===== src/rtl/keypad_pkg.sv =====
// Shared key codes, scanner FSM encoding and the 4x4 key map for the keypad front end.
// Codes are consumed unchanged by the downstream RPN stack.
package keypad_pkg;

  localparam logic [4:0] KEY_0     = 5'b00000;
  localparam logic [4:0] KEY_1     = 5'b00001;
  localparam logic [4:0] KEY_2     = 5'b00010;
  localparam logic [4:0] KEY_3     = 5'b00011;
  localparam logic [4:0] KEY_4     = 5'b00100;
  localparam logic [4:0] KEY_5     = 5'b00101;
  localparam logic [4:0] KEY_6     = 5'b00110;
  localparam logic [4:0] KEY_7     = 5'b00111;
  localparam logic [4:0] KEY_8     = 5'b01000;
  localparam logic [4:0] KEY_9     = 5'b01001;
  localparam logic [4:0] KEY_PLUS  = 5'b10000;
  localparam logic [4:0] KEY_MINUS = 5'b10001;
  localparam logic [4:0] KEY_BACKS = 5'b10010;
  localparam logic [4:0] KEY_ENTER = 5'b10011;
  localparam logic [4:0] KEY_UP    = 5'b10100;
  localparam logic [4:0] KEY_DOWN  = 5'b10101;
  localparam logic [4:0] KEY_NOP   = 5'b10110;

  typedef enum logic [1:0] {
    ST_SCAN,
    ST_DEBOUNCE,
    ST_PRESSED,
    ST_RELEASE
  } state_e;

  // Indexed by {row, col}; element 15 (row3/col3) is listed first.
  localparam logic [15:0][4:0] KEY_MAP = {
    KEY_ENTER, KEY_DOWN, KEY_0,    KEY_UP,
    KEY_BACKS, KEY_9,    KEY_8,    KEY_7,
    KEY_MINUS, KEY_6,    KEY_5,    KEY_4,
    KEY_PLUS,  KEY_3,    KEY_2,    KEY_1
  };

  function automatic logic [1:0] col_index(input logic [3:0] col_n);
    case (col_n)
      4'b1110: col_index = 2'd0;
      4'b1101: col_index = 2'd1;
      4'b1011: col_index = 2'd2;
      default: col_index = 2'd3;
    endcase
  endfunction

endpackage


===== src/rtl/keypad_sync2.sv =====
// Two-flop synchronizer for the asynchronous, pulled-up keypad columns.
// Both stages reset to all-ones so an idle keypad is seen during and after reset.
module sync2 #(
  parameter int WIDTH = 4
) (
  input  logic             clk,
  input  logic             rst,
  input  logic [WIDTH-1:0] d,
  output logic [WIDTH-1:0] q
);

  logic [WIDTH-1:0] meta_q, meta_d;
  logic [WIDTH-1:0] sync_q, sync_d;

  always_comb begin
    meta_d = d;
    sync_d = meta_q;
  end

  always_ff @(posedge clk or posedge rst) begin
    if (rst) begin
      meta_q <= '1;
      sync_q <= '1;
    end else begin
      meta_q <= meta_d;
      sync_q <= sync_d;
    end
  end

  assign q = sync_q;

endmodule


===== src/rtl/keypad_scanner.sv =====
// 4x4 matrix keypad scanner with press/release debounce feeding the RPN stack.
// Define KEYPAD_AUTOREPEAT_EN to pulse intro low for one cycle every REPEAT_CNT held cycles.
module keypad_scanner
  import keypad_pkg::*;
#(
  parameter int SCAN_DIV     = 5000,
  parameter int DEBOUNCE_CNT = 100000,
  parameter int REPEAT_CNT   = 25000000
) (
  input  logic       clk,
  input  logic       rst,
  input  logic [3:0] col_in,
  output logic [3:0] row_out,
  output logic [4:0] in_num,
  output logic       intro
);

  localparam int SW = (SCAN_DIV > 1) ? $clog2(SCAN_DIV) : 1;
  localparam int DW = (DEBOUNCE_CNT > 1) ? $clog2(DEBOUNCE_CNT) : 1;
  localparam logic [SW-1:0] DIV_MAX = SW'(SCAN_DIV - 1);
  localparam logic [DW-1:0] DEB_MAX = DW'(DEBOUNCE_CNT - 1);
  // The PRESSED cycle that first sees an idle keypad counts toward release.
  localparam logic [DW-1:0] DEB_REL_START = (DEBOUNCE_CNT > 1) ? DW'(1) : '0;

  logic [3:0] col_s;

  sync2 #(.WIDTH(4)) u_sync (
    .clk (clk),
    .rst (rst),
    .d   (col_in),
    .q   (col_s)
  );

  state_e          state_q, state_d;
  logic [1:0]      row_q, row_d;
  logic [SW-1:0]   div_q, div_d;
  logic [DW-1:0]   deb_q, deb_d;
  logic [3:0]      col_q, col_d;
  logic [4:0]      in_num_q, in_num_d;
  logic            intro_q, intro_d;
`ifdef KEYPAD_AUTOREPEAT_EN
  localparam int RW = (REPEAT_CNT > 1) ? $clog2(REPEAT_CNT) : 1;
  localparam logic [RW-1:0] REP_MAX = RW'(REPEAT_CNT - 1);
  logic [RW-1:0]   rep_q, rep_d;
`else
  logic unused_repeat_cfg;
  assign unused_repeat_cfg = |REPEAT_CNT;
`endif

  always_comb begin
    state_d  = state_q;
    row_d    = row_q;
    div_d    = div_q;
    deb_d    = deb_q;
    col_d    = col_q;
    in_num_d = in_num_q;
    intro_d  = intro_q;
`ifdef KEYPAD_AUTOREPEAT_EN
    rep_d    = rep_q;
`endif
    case (state_q)
      ST_SCAN: begin
        if (div_q == DIV_MAX) begin
          div_d = '0;
          if ($onehot(~col_s)) begin
            col_d   = col_s;
            deb_d   = '0;
            state_d = ST_DEBOUNCE;
          end else begin
            row_d = row_q + 2'd1;
          end
        end else begin
          div_d = div_q + 1'b1;
        end
      end
      ST_DEBOUNCE: begin
        if (col_s != col_q) begin
          state_d = ST_SCAN;
          row_d   = row_q + 2'd1;
          div_d   = '0;
        end else if (deb_q == DEB_MAX) begin
          state_d  = ST_PRESSED;
          in_num_d = KEY_MAP[{row_q, col_index(col_q)}];
          intro_d  = 1'b1;
`ifdef KEYPAD_AUTOREPEAT_EN
          rep_d    = '0;
`endif
        end else begin
          deb_d = deb_q + 1'b1;
        end
      end
      ST_PRESSED: begin
        if (col_s == 4'b1111) begin
          state_d = ST_RELEASE;
          intro_d = 1'b1;
          deb_d   = DEB_REL_START;
`ifdef KEYPAD_AUTOREPEAT_EN
        end else if (rep_q == REP_MAX) begin
          intro_d = 1'b0;
          rep_d   = '0;
        end else begin
          intro_d = 1'b1;
          rep_d   = rep_q + 1'b1;
`endif
        end
      end
      ST_RELEASE: begin
        if (col_s == 4'b1111) begin
          if (deb_q == DEB_MAX) begin
            state_d = ST_SCAN;
            intro_d = 1'b0;
            row_d   = row_q + 2'd1;
            div_d   = '0;
            deb_d   = '0;
          end else begin
            deb_d = deb_q + 1'b1;
          end
        end else begin
          deb_d = '0;
        end
      end
      default: state_d = ST_SCAN;
    endcase
  end

  always_ff @(posedge clk or posedge rst) begin
    if (rst) begin
      state_q  <= ST_SCAN;
      row_q    <= 2'd0;
      div_q    <= '0;
      deb_q    <= '0;
      col_q    <= 4'b1111;
      in_num_q <= KEY_NOP;
      intro_q  <= 1'b0;
`ifdef KEYPAD_AUTOREPEAT_EN
      rep_q    <= '0;
`endif
    end else begin
      state_q  <= state_d;
      row_q    <= row_d;
      div_q    <= div_d;
      deb_q    <= deb_d;
      col_q    <= col_d;
      in_num_q <= in_num_d;
      intro_q  <= intro_d;
`ifdef KEYPAD_AUTOREPEAT_EN
      rep_q    <= rep_d;
`endif
    end
  end

  assign row_out = ~(4'b0001 << row_q);
  assign in_num  = in_num_q;
  assign intro   = intro_q;

endmodule

===== config.mk =====
export PLATFORM = ihp-sg13g2
export DESIGN_NAME = keypad_scanner
export DESIGN_NICKNAME = d
export VERILOG_FILES = /design/src/rtl/keypad_pkg.sv /design/src/rtl/keypad_sync2.sv /design/src/rtl/keypad_scanner.sv
export SDC_FILE = /design/constraint.sdc
export NUM_CORES = 1
export LEC_CHECK = 0
export BUFFER_PORTS_ARGS = -buffer_cell sg13g2_buf_1
export CAP_MARGIN = 20
export CORE_MARGIN = 22
export CORE_UTILIZATION = 40
export DETAILED_ROUTE_END_ITERATION = 12
export RECOVER_POWER = 25
export SLEW_MARGIN = 20
export SYNTH_ARGS = -nofsm -noshare
export SYNTH_HDL_FRONTEND = slang
export SYNTH_SLANG_ARGS = --single-unit

===== constraint.sdc =====
create_clock -name clk -period 1.8 [get_ports clk]
set_clock_uncertainty 0.15 [all_clocks]
set_input_delay 0.09 -clock clk [delete_from_list [all_inputs] [get_ports clk]]
set_output_delay 0.09 -clock clk [all_outputs]
set_load 0.01 [all_outputs]

==> results by stage, run 1 <==
Synth:
- After synthesis, the cell types taking the most area are sg13g2_dfrbpq_1 46%, sg13g2_a21oi_1 4.4%, sg13g2_o21ai_1 4.4%, sg13g2_nand3_1 3.9%, sg13g2_nand2_1 3.2%.
- After synthesis, the most frequently instantiated cells are 52 x sg13g2_dfrbpq_1, 29 x sg13g2_inv_1, 27 x sg13g2_a21oi_1, 27 x sg13g2_o21ai_1.
- sg13g2_dfrbpq_1 is the most common cell in the netlist.
- In this run the biggest area consumer among cell types represents 46.1% of the synthesized area.
- The share of the Yosys chip area taken by registers is 46.1%.
- The dominant cell type by area after synthesis is sg13g2_dfrbpq_1.
- The synthesized design contains 52 register bits.
- The net count after synthesis is 355.
- The post-synthesis average cell area is 15.8 sq um.
- The number of unique standard cell types used by synthesis is 34.
- The count of synthesis-stage warnings from yosys is 1.
- After technology mapping, the gate count stands at 349.
- In the synthesized netlist the dominant register cell turns out to be sg13g2_dfrbpq_1.
- The cell area after technology mapping is 5520 sq um.

Timing:
- For the pin with the worst max-slew slack, the measured transition is 0.375 ns.
- In this run the tightest slew margin relative to its limit is 85.1%.
- The total negative setup slack is 0 ns.
- The ratio of final minimum period to clock period is 96.0%.
- The maximum clock frequency is 0.579 GHz.
- Setup violations remaining at the end of the flow were counted as 0.
- The number of hold violations in the final report is 0.
- Subtracting the final worst setup slack from the clock period gives 1.73 ns.
- The final-report max-slew violation count is 0.
- The number of max-fanout violations in the final report is 0.
- The final worst setup slack is 0.0727 ns.
- Across all hold checks on the routed design, the worst slack comes to 0.0469 ns.

Cells and area:
- Of the cells placed in the final design, the portion with a size suffix greater than 1 is 7.88%.
- For this run, the share of the core covered by cells in the final layout is 45.6%.
- Fill cells in the final layout number 795.
- The repair_antennas step left the layout with diodes totalling 0.
- The net count of the finished layout is 410.
- Relative to the synthesized area, the layout overhead comes to 9.69%.

Routing:
- The final routed wire length divided by cell count is 22.3 um.
- The first detailed-routing pass took 4 iterations.
- After detailed routing, the number of remaining DRC violations is 0.
- Dividing the detail-routed via count by the number of cells gives 6.38.
- The total via count after detailed routing is 2592.
- Summed over all layers, the routed wires come to 9.04 mm.
- In this run, the number of DRC markers left after iteration 0 of detailed routing was 118.
- In this run the remaining antenna-violating nets after routing total 0.

GRT:
- Global routing finished with a remaining overflow of 0.
- The initial antenna violation count was 0.
- The number of global-route vias before repair is 2617.
- The total global routing track utilization is 4.86%.
- The first global-routing pass estimated 15.0 mm of wire.
- The largest net degree at the start of global routing is 9.

Placement:
- Detailed placement ended at an HPWL of 6.95 mm.
- The count of input and output buffers is 15.
- The minimum setup slack after placement is 0.0805 ns.
- The global placement routability congestion is 0.503.

Worst setup path:
- The cell count of the worst reg-to-reg path is 7.
- The delay contributed by the slowest stage of the critical path is 0.24 ns.
- The capturing point of the worst reg2reg path is div_q[5].
- Data on the critical path arrives at its endpoint at 1.69 ns.
- The maximum net fanout on the critical path is 8.
- The critical path data required time is 1.76 ns.
- In this run the register-to-register setup slack is 0.07 ns.
- The critical path is of the register to register type.
- STA classifies the critical path startpoint as a register.
- The critical path goes through or2_2, nor4_2, nand4_1, and2_2, buf_8, or4_2, nand3_1.
- The slowest cell on the critical path is sg13g2_dfrbpq_1.
- In this run the critical register-to-register path is launched from deb_q[5].
- The worst setup path is captured at a register.

Clock network:
- The number of H-tree levels is 3.
- The clock tree from TritonCTS is built.
- After clock tree synthesis, the clock-pin slew on the worst setup and hold paths is 0.05 ns.
- Clock tree synthesis inserted a total of 9 buffers.
- The clock sink total is 52.
- The later pin in the worst-skew pair is clocked with a latency of 0.23 ns.
- The clock passes through at most 2 buffers.
- CTS placed an instance of sg13g2_buf_4 at the clock tree root.

Hold path:
- The worst min-delay path class is register to register.
- The startpoint identified for the worst hold timing path is u_sync.meta_q[1].
- The worst hold endpoint is u_sync.q[1].
- Along the worst hold path, the cell count comes to 0.

Job:
- The number of violations of the max-capacitance limit is 0.

Floorplanning:
- The initial utilization of the core area, before any placement, comes to 41.6%.
- Measured along the x axis, the die boundary spans 161 um.
- The placeable core region is 13300 sq um.
- The floorplan die height is 161 um.
- The total die area is 26100 sq um.
- The number of standard-cell rows in the floorplan is 30.
- For this floorplan the total number of well-tap instances is 0.
- The I/O pin count is 16.

Power:
- Cell internal power was estimated by the tool at 1.76 mW.
- Per report_power, the clock group accounts for 21.3% of the total.
- For this design the ratio of total power to cell area is 334 nW/um^2.
- The leakage component of the power is 475 nW.
- The power dissipated by switching net loads is 268 uW.
- The switching share of total power is 13.2%.
- The peak supply drop is 0.00252 V.
- The sequential share of power is 76.8%.
- The proportion of power drawn by combinational gates is 1.9%.

Run status:
- The flow ran to the end, and the final reports show no timing, DRC or antenna violations.
-- logic make-up after synthesis --
| group | Yosys count | synth area share, % |
|---|---|---|
| muxes | 8 | 2.69 |
| and+or+nand+nor | 156 | 28.6 |
| AOI/OAI and AO/OA | 75 | 13.5 |
| buffers and inverters | 48 | 6.44 |
| xor gates and xnor gates | 10 | 2.63 |
| DFF | 52 | 46.1 |
-- registers in the layout, summed over array words and instances, names as in the netlist --
signal,cells
state_q,2
deb_q,17
intro,1
row_q,2
u_sync.q,4
in_num,5
u_sync.meta_q,4
col_q,4
div_q,13
-- metal layers --
| metal | wire (um) | global-route usage, % |
|---|---|---|
| Metal2 | 4870 | 11.8 |
| Metal3 | 3980 | 8.06 |
| Metal4 | 183 | 0 |
| Metal5 | 0 | 0 |
-- power by group through the flow --
stage	Sequential, mW	Clock, mW	Combinational (mW)
finish	1.55	0.432	0.0385
global placement	1.58	0	0.0322
CTS	1.55	0.452	0.0392
detailed placement	1.58	0	0.0326
floorplan	1.58	0	0.0181
global route	1.55	0.489	0.0434
-- layout by cell type, fill, tap and decap left out, drive strengths merged --
cell / Yosys / final
buf: 19 / 67
dfrbpq: 52 / 52
inv: 29 / 33
o21ai: 27 / 27
a21oi: 27 / 27
nand2: 24 / 24
nand3: 24 / 24
nor4: 17 / 17
or3: 13 / 13
a21o: 13 / 13
nor2: 12 / 12
nor3: 10 / 10
nand2b: 10 / 10
nand3b: 9 / 9
mux2: 8 / 8
nand4: 7 / 7
nor2b: 7 / 7
a22oi: 7 / 7
and2: 6 / 6
or4: 6 / 6
xor2: 5 / 5
xnor2: 5 / 5
dlygate4sd3: 0 / 5
or2: 5 / 5
and4: 4 / 4
and3: 2 / 2
a221oi: 1 / 1
-- through the flow --
stage	instances	power, mW	cell area [sq um]
CTS	406	2.05	6010
finish	406	2.03	6060
floorplan	349	1.59	5520
detailed placement	388	1.61	5780
global placement	388	1.61	5780
global route	406	2.09	6060
-- critical path, delay by kind of cell, from the launching register on --
| family | cells | cell delay [ns] |
|---|---|---|
| simple gates | 6 | 1.11 |
| buf+inv | 1 | 0.10 |
| flops | 1 | 0.24 |
-- repair_timing --
| item | 4_1_cts | 5_1_grt |
|---|---|---|
| setup endpoints to repair | 0 | 13 |
| resized for setup | 0 | 8 |
| setup buffers | 0 | 0 |
| hold endpoints to repair | 6 | 0 |
| hold buffers | 5 | 0 |
-- layout make-up --
class	count	area (sq um)	share of cell area, %
timing repair buffer	63	541	8.93
multi-input combinational	249	2650	43.8
clock buffer	9	131	2.16
sequential	52	2550	42.1
inverter	29	158	2.61
clock inverter	4	21.8	0.359
-- worst max-delay path by stage --
stage                      from   endpoint  cells past startpoint
detailed placement     deb_q[0]   deb_q[9]                      8
global route           deb_q[0]   deb_q[2]                      8
CTS                    deb_q[0]   deb_q[9]                      8
global placement    u_sync.q[0]   deb_q[8]                      8
finish                 deb_q[5]   div_q[5]                      7
floorplan              div_q[0]  deb_q[10]                      8
No activity file was read; power rests on OpenSTA's default activity.
==> run 2: changes to the inputs <==
--- a/config.mk
+++ b/config.mk
@@ -7,10 +7,10 @@
 export LEC_CHECK = 0
 export BUFFER_PORTS_ARGS = -buffer_cell sg13g2_buf_1
 export CAP_MARGIN = 20
+export CORE_ASPECT_RATIO = 0.6
 export CORE_MARGIN = 22
 export CORE_UTILIZATION = 40
 export DETAILED_ROUTE_END_ITERATION = 12
-export RECOVER_POWER = 25
 export SLEW_MARGIN = 20
 export SYNTH_ARGS = -nofsm -noshare
 export SYNTH_HDL_FRONTEND = slang
==> results by stage, run 2 (synthesized netlist as in run 1, its figures left out) <==
Clock network:
- The maximum root-to-sink buffer count was 2 (unchanged).
- The clock tree from TritonCTS is built.
- The number of buffers added by the clock tree synthesis step is 9 (unchanged).
- The root buffer cell is sg13g2_buf_8.
- The clock transition at the registers of the reported paths is 0.04 ns (about the same).
- The number of H-tree levels is 3 (unchanged).
- The clock latency reported for the late side of the worst-skew pair is 0.18 ns (-0.05 ns).
- The clock sink total was 52 (unchanged).

Power:
- The peak supply drop is 0.00786 V (+210%).
- The leakage component of the power is 463 nW (-2.4%).
- The total power density per cell area is 370 nW/um^2 (+11%).

GRT:
- The number of global-route vias before repair is 2799 (+7.0%).
- The largest net degree at the start of global routing came to 9 (unchanged).
- The total global routing track utilization was 5.31% (+0.45 points).
- The initial antenna violation count is 0 (unchanged).
- The global-route wire length before repair came to 16.4 mm (+9.0%).
- The global-route congestion overflow total came to 0 (unchanged).

Timing:
- The maximum clock frequency is 0.596 GHz (+3.0%).
- The minimum period implied by the final worst setup slack came to 1.68 ns (-0.0503 ns).
- The number of hold violations in the final report is 0 (unchanged).
- The final-report max-slew violation count is 0 (unchanged).
- The number of max-fanout violations in the final report came to 0 (unchanged).
- The slew of the pin with the lowest slew margin is 0.320 ns (-0.0549 ns).
- The total setup violations reported at the end of the flow is 0 (unchanged).
- The worst-case hold slack came to 0.0421 ns (-0.00484 ns).
- The ratio of final minimum period to clock period is 93.2% (-2.8 points).
- The final worst setup slack is 0.123 ns (+0.0503 ns).
- The worst slew slack as a fraction of its limit is 87.2% (+2.2 points).

Cells and area:
- The proportion of layout cells with a drive suffix above 1 is 6.33% (-1.6 points).
- The final core utilization is 46.4% (+0.84 points).
- The non-filler instance count after layout was 411 (+1.2%).
- The antenna cell count is 0 (unchanged).
- The final cell area excluding filler cells is 6110 sq um (+0.81%).
- The register name with the most flops is deb_q.
- Leaving out fill and tap cells, the most frequent cells in the layout are 60 x sg13g2_buf_1, 52 x sg13g2_dfrbpq_1, 33 x sg13g2_inv_1.
- The number of flip-flops under the largest register name is 17 (unchanged).
- The most frequent standard cell in the layout excluding fill and tap cells is sg13g2_buf_1.
- Compared with the post-synthesis result, the final layout area differs by 10.6%.
- The number of filler instances in the final layout is 789 (-0.75%).
- The net total in the final layout is 415 (+1.2%).

Routing:
- The total detailed-routing wirelength came to 9.89 mm (+9.4%).
- The remaining routing DRC violations is 0 (unchanged).
- The antenna violation net count after detailed routing was 0 (unchanged).
- The first-pass iteration count of the detailed router is 4 (unchanged).
- The number of DRC violations after detailed-routing iteration 0 was 87 (-26%).
- The final routed wire length divided by cell count is 24.1 um (+8.1%).
- The total via count after detailed routing was 2617 (+0.96%).
- The vias per cell is 6.37 (-0.26%).

Hold path:
- The path with the worst hold slack has its endpoint at u_sync.q[0].
- The startpoint of the worst hold path is u_sync.meta_q[0].
- The hold path depth is 0 (unchanged).
- The worst min-delay path class is register to register.

Worst setup path:
- The critical path data arrival time came to 1.59 ns (-0.10 ns).
- STA classifies the critical path startpoint as a register.
- The critical path data required time is 1.72 ns (-0.04 ns).
- The cell count of the worst reg-to-reg path is 8 (+1).
- The capturing point of the worst reg2reg path is deb_q[12].
- The maximum net fanout on the critical path was 8 (unchanged).
- Traced cell by cell, the critical path runs through nand3_1, nor4_2, and3_2, a221oi_1, buf_2, buf_1, nor4_1, a21o_1.
- The slowest stage of the critical path belongs to the cell sg13g2_dfrbpq_1.
- STA classifies the critical path endpoint as a register.
- The delay contributed by the slowest stage of the critical path is 0.22 ns (-0.02 ns).
- In this run the critical register-to-register path is launched from div_q[1].
- The type of the worst setup path is register to register.
- The register-to-register setup slack is 0.12 ns (+0.05 ns).

Floorplanning:
- The starting density of the core is 42.0% (+0.43 points).
- The floorplan die height is 135 um (-16%).
- The placeable core region is 13100 sq um (-1.0%).
- The die outline width is 196 um (+21%).
- The number of standard-cell rows in the floorplan is 23 (-23%).
- The total die area came to 26400 sq um (+1.3%).
- The I/O pin count is 16 (unchanged).
- The inserted tap cell count is 0 (unchanged).

Placement:
- The minimum setup slack after placement came to 0.00859 ns (-0.0719 ns).
- The placed wire-length estimate came to 7.67 mm (+10%).
- The total placed cells including tap cells came to 393 (+1.3%).
- The count of input and output buffers is 15 (unchanged).
- The instance area at placement is 5790 sq um (about the same).
- The global placement routability congestion is 0.482 (-4.3%).

Job:
- The number of violations of the max-capacitance limit is 0 (unchanged).

Run status:
- The flow ran to the end, and the final reports show no timing, DRC or antenna violations.
## run 2: cell count changes in the layout (fill, tap and decap cells not counted), sizes merged
cell / previous run / this run
buf: 67 / 73
dlygate4sd3: 5 / 4
## run 2: what timing repair did
action,in CTS,in global routing
resized for setup,1,2
cloned,0,0
endpoints found under the hold margin,4,0
pin swaps,0,2
setup buffers,0,1
hold buffers,4,0
setup endpoints to repair,3,12
## run 2: worst max path at each step
stage / start / to
after floorplan: div_q[0] / deb_q[10]
after global placement: div_q[1] / deb_q[11]
after detailed placement: div_q[1] / deb_q[7]
after CTS: div_q[1] / deb_q[7]
after global routing: u_sync.q[0] / div_q[9]
final: div_q[1] / deb_q[12]
## run 2: cell type report
cell class,count,area [sq um],area share [%]
repair buffers,68,537,8.80
inverters,29,158,2.59
multi-input cells,249,2630,43.1
clock inverters,4,21.8,0.357
clock buffers,9,212,3.48
flip-flops and latches,52,2550,41.7
## run 2: through the flow
step                setup TNS (ns)  total power, mW
detailed placement               0             1.61
CTS                              0             2.27
global placement                 0             1.61
floorplan                        0             1.59
global route             -0.000283             2.32
finish                           0             2.26
## run 2: where the power goes
| part | internal [mW] | switching (mW) | total [mW] |
|---|---|---|---|
| logic | 0.0140 | 0.0222 | 0.0363 |
| registers | 1.56 | 0.00572 | 1.56 |
| clock network | 0.375 | 0.288 | 0.663 |
| total | 1.94 | 0.316 | 2.26 |
## run 2: layer usage
layer   track usage (%)  routed length (um)  vias to the layer above
Metal1                -                   -                     1398
Metal5                0                   0                        -
Metal2             11.2                4550                     1192
Metal3             10.1                5220                       27
Metal4                0                 114                        0
## run 2: critical path: cells and delay by family (launching register included)
| kind | cells | cell delay [ns] |
|---|---|---|
| buffers and inverters | 2 | 0.29 |
| flip-flops | 1 | 0.22 |
| AO/OA/AOI/OAI | 2 | 0.18 |
| AND/OR/NAND/NOR | 4 | 0.72 |
==> run 3: changes to the inputs <==
--- a/config.mk
+++ b/config.mk
@@ -11,6 +11,7 @@
 export CORE_MARGIN = 22
 export CORE_UTILIZATION = 40
 export DETAILED_ROUTE_END_ITERATION = 12
+export REMOVE_ABC_BUFFERS = 1
 export SLEW_MARGIN = 20
 export SYNTH_ARGS = -nofsm -noshare
 export SYNTH_HDL_FRONTEND = slang
==> results by stage, run 3 (synthesized netlist as in run 1, its figures left out) <==
Worst setup path:
- The worst setup path is captured at a register.
- The category of the worst setup path launch point is a register.
- The cell repeated most along the worst path is sg13g2_buf_2.
- Tracing the worst setup path back leads to its startpoint at deb_q[0].
- The register-to-register setup slack is 0.11 ns (about the same).
- The critical path data arrival time is 1.60 ns (about the same).
- The critical path data required time is 1.71 ns (about the same).
- The setup path with the least slack is of type register to register.
- The number of cells on the critical path is 8 (unchanged).
- The slowest cell on the critical path is sg13g2_dfrbpq_1.
- The critical path capture point is deb_q[12].
- In this run the critical register-to-register path is launched from deb_q[0].
- The delay contributed by the slowest stage of the critical path is 0.23 ns (about the same).
- The maximum net fanout on the critical path is 8 (unchanged).
- The count of buffer and inverter cells on the critical path is 2 (unchanged).
- The cell count of the worst reg-to-reg path is 8 (unchanged).
- The critical path goes through and2_1, and4_1, nand4_1, a221oi_1, buf_2, buf_2, or3_1, a21o_1.
- The kind of cell with the highest combined delay on the critical path is simple AND/OR/NAND/NOR gates.
- The capturing point of the worst reg2reg path is deb_q[12].

Power:
- The proportion of power drawn by combinational gates was 1.6% (about the same).
- The switching share of total power is 14.2% (+0.18 points).
- The total power is 2.27 mW (+0.24%).
- The leakage component of the power is 465 nW (+0.30%).
- The total power density per cell area is 371 nW/um^2 (+0.18%).
- The peak supply drop is 0.00448 V (-43%).
- The sequential share of power is 68.9% (-0.2 points).
- The design internal power is 1.95 mW (about the same).
- The clock group share of total power is 29.5% (+0.2 points).
- The power dissipated by switching net loads was 321 uW (+1.5%).

Placement:
- The total placed cells including tap cells is 392 (-0.25%).
- The minimum setup slack after placement is 0.0638 ns (+0.0552 ns).
- The global placement routability congestion is 0.486 (+1.0%).
- The placed wire-length estimate is 7.50 mm (-2.2%).
- The count of input and output buffers was 15 (unchanged).

Timing:
- The maximum clock frequency is 0.592 GHz (-0.73%).
- The worst slew slack as a fraction of its limit is 85.7% (-1.5 points).
- The total setup violations reported at the end of the flow is 0 (unchanged).
- The worst-case hold slack is 0.0425 ns (+0.000408 ns).
- The number of max-fanout violations in the final report was 0 (unchanged).
- The slew of the pin with the lowest slew margin is 0.358 ns (+0.0386 ns).
- The number of hold violations in the final report is 0 (unchanged).
- The final-report max-slew violation count came to 0 (unchanged).
- The ratio of final minimum period to clock period came to 93.9% (+0.69 points).
- The minimum period implied by the final worst setup slack was 1.69 ns (+0.0124 ns).
- Setup repair after global routing left no endpoint under its margin.
- The final worst setup slack was 0.111 ns (-0.0124 ns).

Clock network:
- The number of buffers added by the clock tree synthesis step is 9 (unchanged).
- CTS placed an instance of sg13g2_buf_8 at the clock tree root.
- The clock tree from TritonCTS is built.
- The clock sink total came to 52 (unchanged).
- The number of H-tree levels is 3 (unchanged).
- The clock transition at the registers of the reported paths is 0.03 ns (about the same).
- The maximum root-to-sink buffer count is 2 (unchanged).
- The clock latency reported for the late side of the worst-skew pair was 0.18 ns (about the same).

Floorplanning:
- The number of standard-cell rows in the floorplan came to 23 (unchanged).
- The I/O pin count was 16 (unchanged).
- The placeable core region is 13100 sq um (unchanged).
- The total die area is 26400 sq um (unchanged).
- The inserted tap cell count is 0 (unchanged).
- The starting density of the core is 42.0% (unchanged).
- The die outline width came to 196 um (unchanged).
- The floorplan die height is 135 um (unchanged).

GRT:
- The total global routing track utilization came to 5.11% (-0.20 points).
- The initial antenna violation count came to 0 (unchanged).
- The largest net degree at the start of global routing came to 9 (unchanged).
- The number of global-route vias before repair came to 2733 (-2.4%).
- The global-route wire length before repair is 15.7 mm (-4.4%).
- The global-route congestion overflow total is 0 (unchanged).

Cells and area:
- The library cells used most frequently in the layout, excluding fill and tap cells, are 56 x sg13g2_buf_1, 52 x sg13g2_dfrbpq_1, 33 x sg13g2_inv_1.
- The non-filler instance count after layout is 410 (-0.24%).
- The number of flip-flops under the largest register name was 17 (unchanged).
- The antenna cell count was 0 (unchanged).
- The proportion of layout cells with a drive suffix above 1 is 7.07% (+0.75 points).
- The area growth from synthesis to final layout was 10.6% (about the same).
- The net total in the final layout was 414 (-0.24%).
- The register name with the most flops is deb_q.
- The most frequent standard cell in the layout excluding fill and tap cells is sg13g2_buf_1.

Routing:
- The number of DRC violations after detailed-routing iteration 0 is 147 (+69%).
- The total detailed-routing wirelength is 9.66 mm (-2.3%).
- The first-pass iteration count of the detailed router is 4 (unchanged).
- The final routed wire length divided by cell count was 23.6 um (-2.1%).
- The antenna violation net count after detailed routing is 0 (unchanged).
- The remaining routing DRC violations was 0 (unchanged).
- The vias per cell is 6.51 (+2.2%).
- The total via count after detailed routing came to 2669 (+2.0%).

Hold path:
- The worst min-delay path class is register to register.

Run status:
- The run finished with clean final reports.

Job:
- The number of violations of the max-capacitance limit is 0 (unchanged).
[run 3: changes by cell type in the layout (fill, tap and decap cells not counted), sizes merged]
cell	delta
buf	-1
[run 3: repair_timing]
item                                   4_1_cts  5_1_grt
setup buffers                                0        1
setup endpoints to repair                    0       14
hold buffers                                 4        0
gates resized for setup                      0        4
endpoints found under the hold margin        4        0
[run 3: worst register-to-register path, stage delays in order, from the launching register on]
cell	delay, ns
sg13g2_dfrbpq_1	0.23
sg13g2_and2_1	0.13
sg13g2_and4_1	0.22
sg13g2_nand4_1	0.14
sg13g2_a221oi_1	0.20
sg13g2_buf_2	0.17
sg13g2_buf_2	0.14
sg13g2_or3_1	0.10
sg13g2_a21o_1	0.10
[run 3: through the flow]
step           TNS [ns]  instance area (sq um)  utilization (%)
6_report              0                   6110             46.5
5_1_grt               0                   6110             46.5
4_1_cts               0                   6090             46.3
3_5_place_dp          0                   5790             44.0
3_3_place_gp          0                   5790             44.0
2_1_floorplan     -7.22                   5320                -
[run 3: power by group through the flow]
| stage | registers (mW) | logic (mW) | clock network [mW] |
|---|---|---|---|
| floorplan | 1.58 | 0.0181 | 0 |
| global placement | 1.58 | 0.0327 | 0 |
| detailed placement | 1.58 | 0.0328 | 0 |
| CTS | 1.56 | 0.0380 | 0.682 |
| global route | 1.56 | 0.0415 | 0.719 |
| finish | 1.56 | 0.0373 | 0.668 |
[run 3: final cells by class]
| type | instances | area, sq um |
|---|---|---|
| clock buffer | 9 | 212 |
| clock inverter | 4 | 21.8 |
| fill | 791 | 7040 |
| inverter | 29 | 158 |
| multi-input combinational | 249 | 2630 |
| sequential | 52 | 2550 |
| timing repair buffer | 67 | 541 |
[run 3: worst min path at each step]
stage | startpoint | end | slack [ns] | depth (start not counted)
floorplan | col_in[0] | u_sync.meta_q[0] | -0.009 | 1
global placement | u_sync.meta_q[2] | u_sync.q[2] | 0.03 | 0
detailed placement | u_sync.meta_q[1] | u_sync.q[1] | 0.03 | 0
CTS | u_sync.meta_q[1] | u_sync.q[1] | 0.04 | 0
global route | u_sync.meta_q[3] | u_sync.q[3] | 0.04 | 0
finish | u_sync.meta_q[1] | u_sync.q[1] | 0.04 | 0
[run 3: routing by layer]
layer	vias up	global-route usage (%)	wire length, um
Metal1	1400	-	-
Metal2	1244	9.79	4060
Metal3	25	10.5	5510
Metal4	0	0	86
Metal5	-	0	0
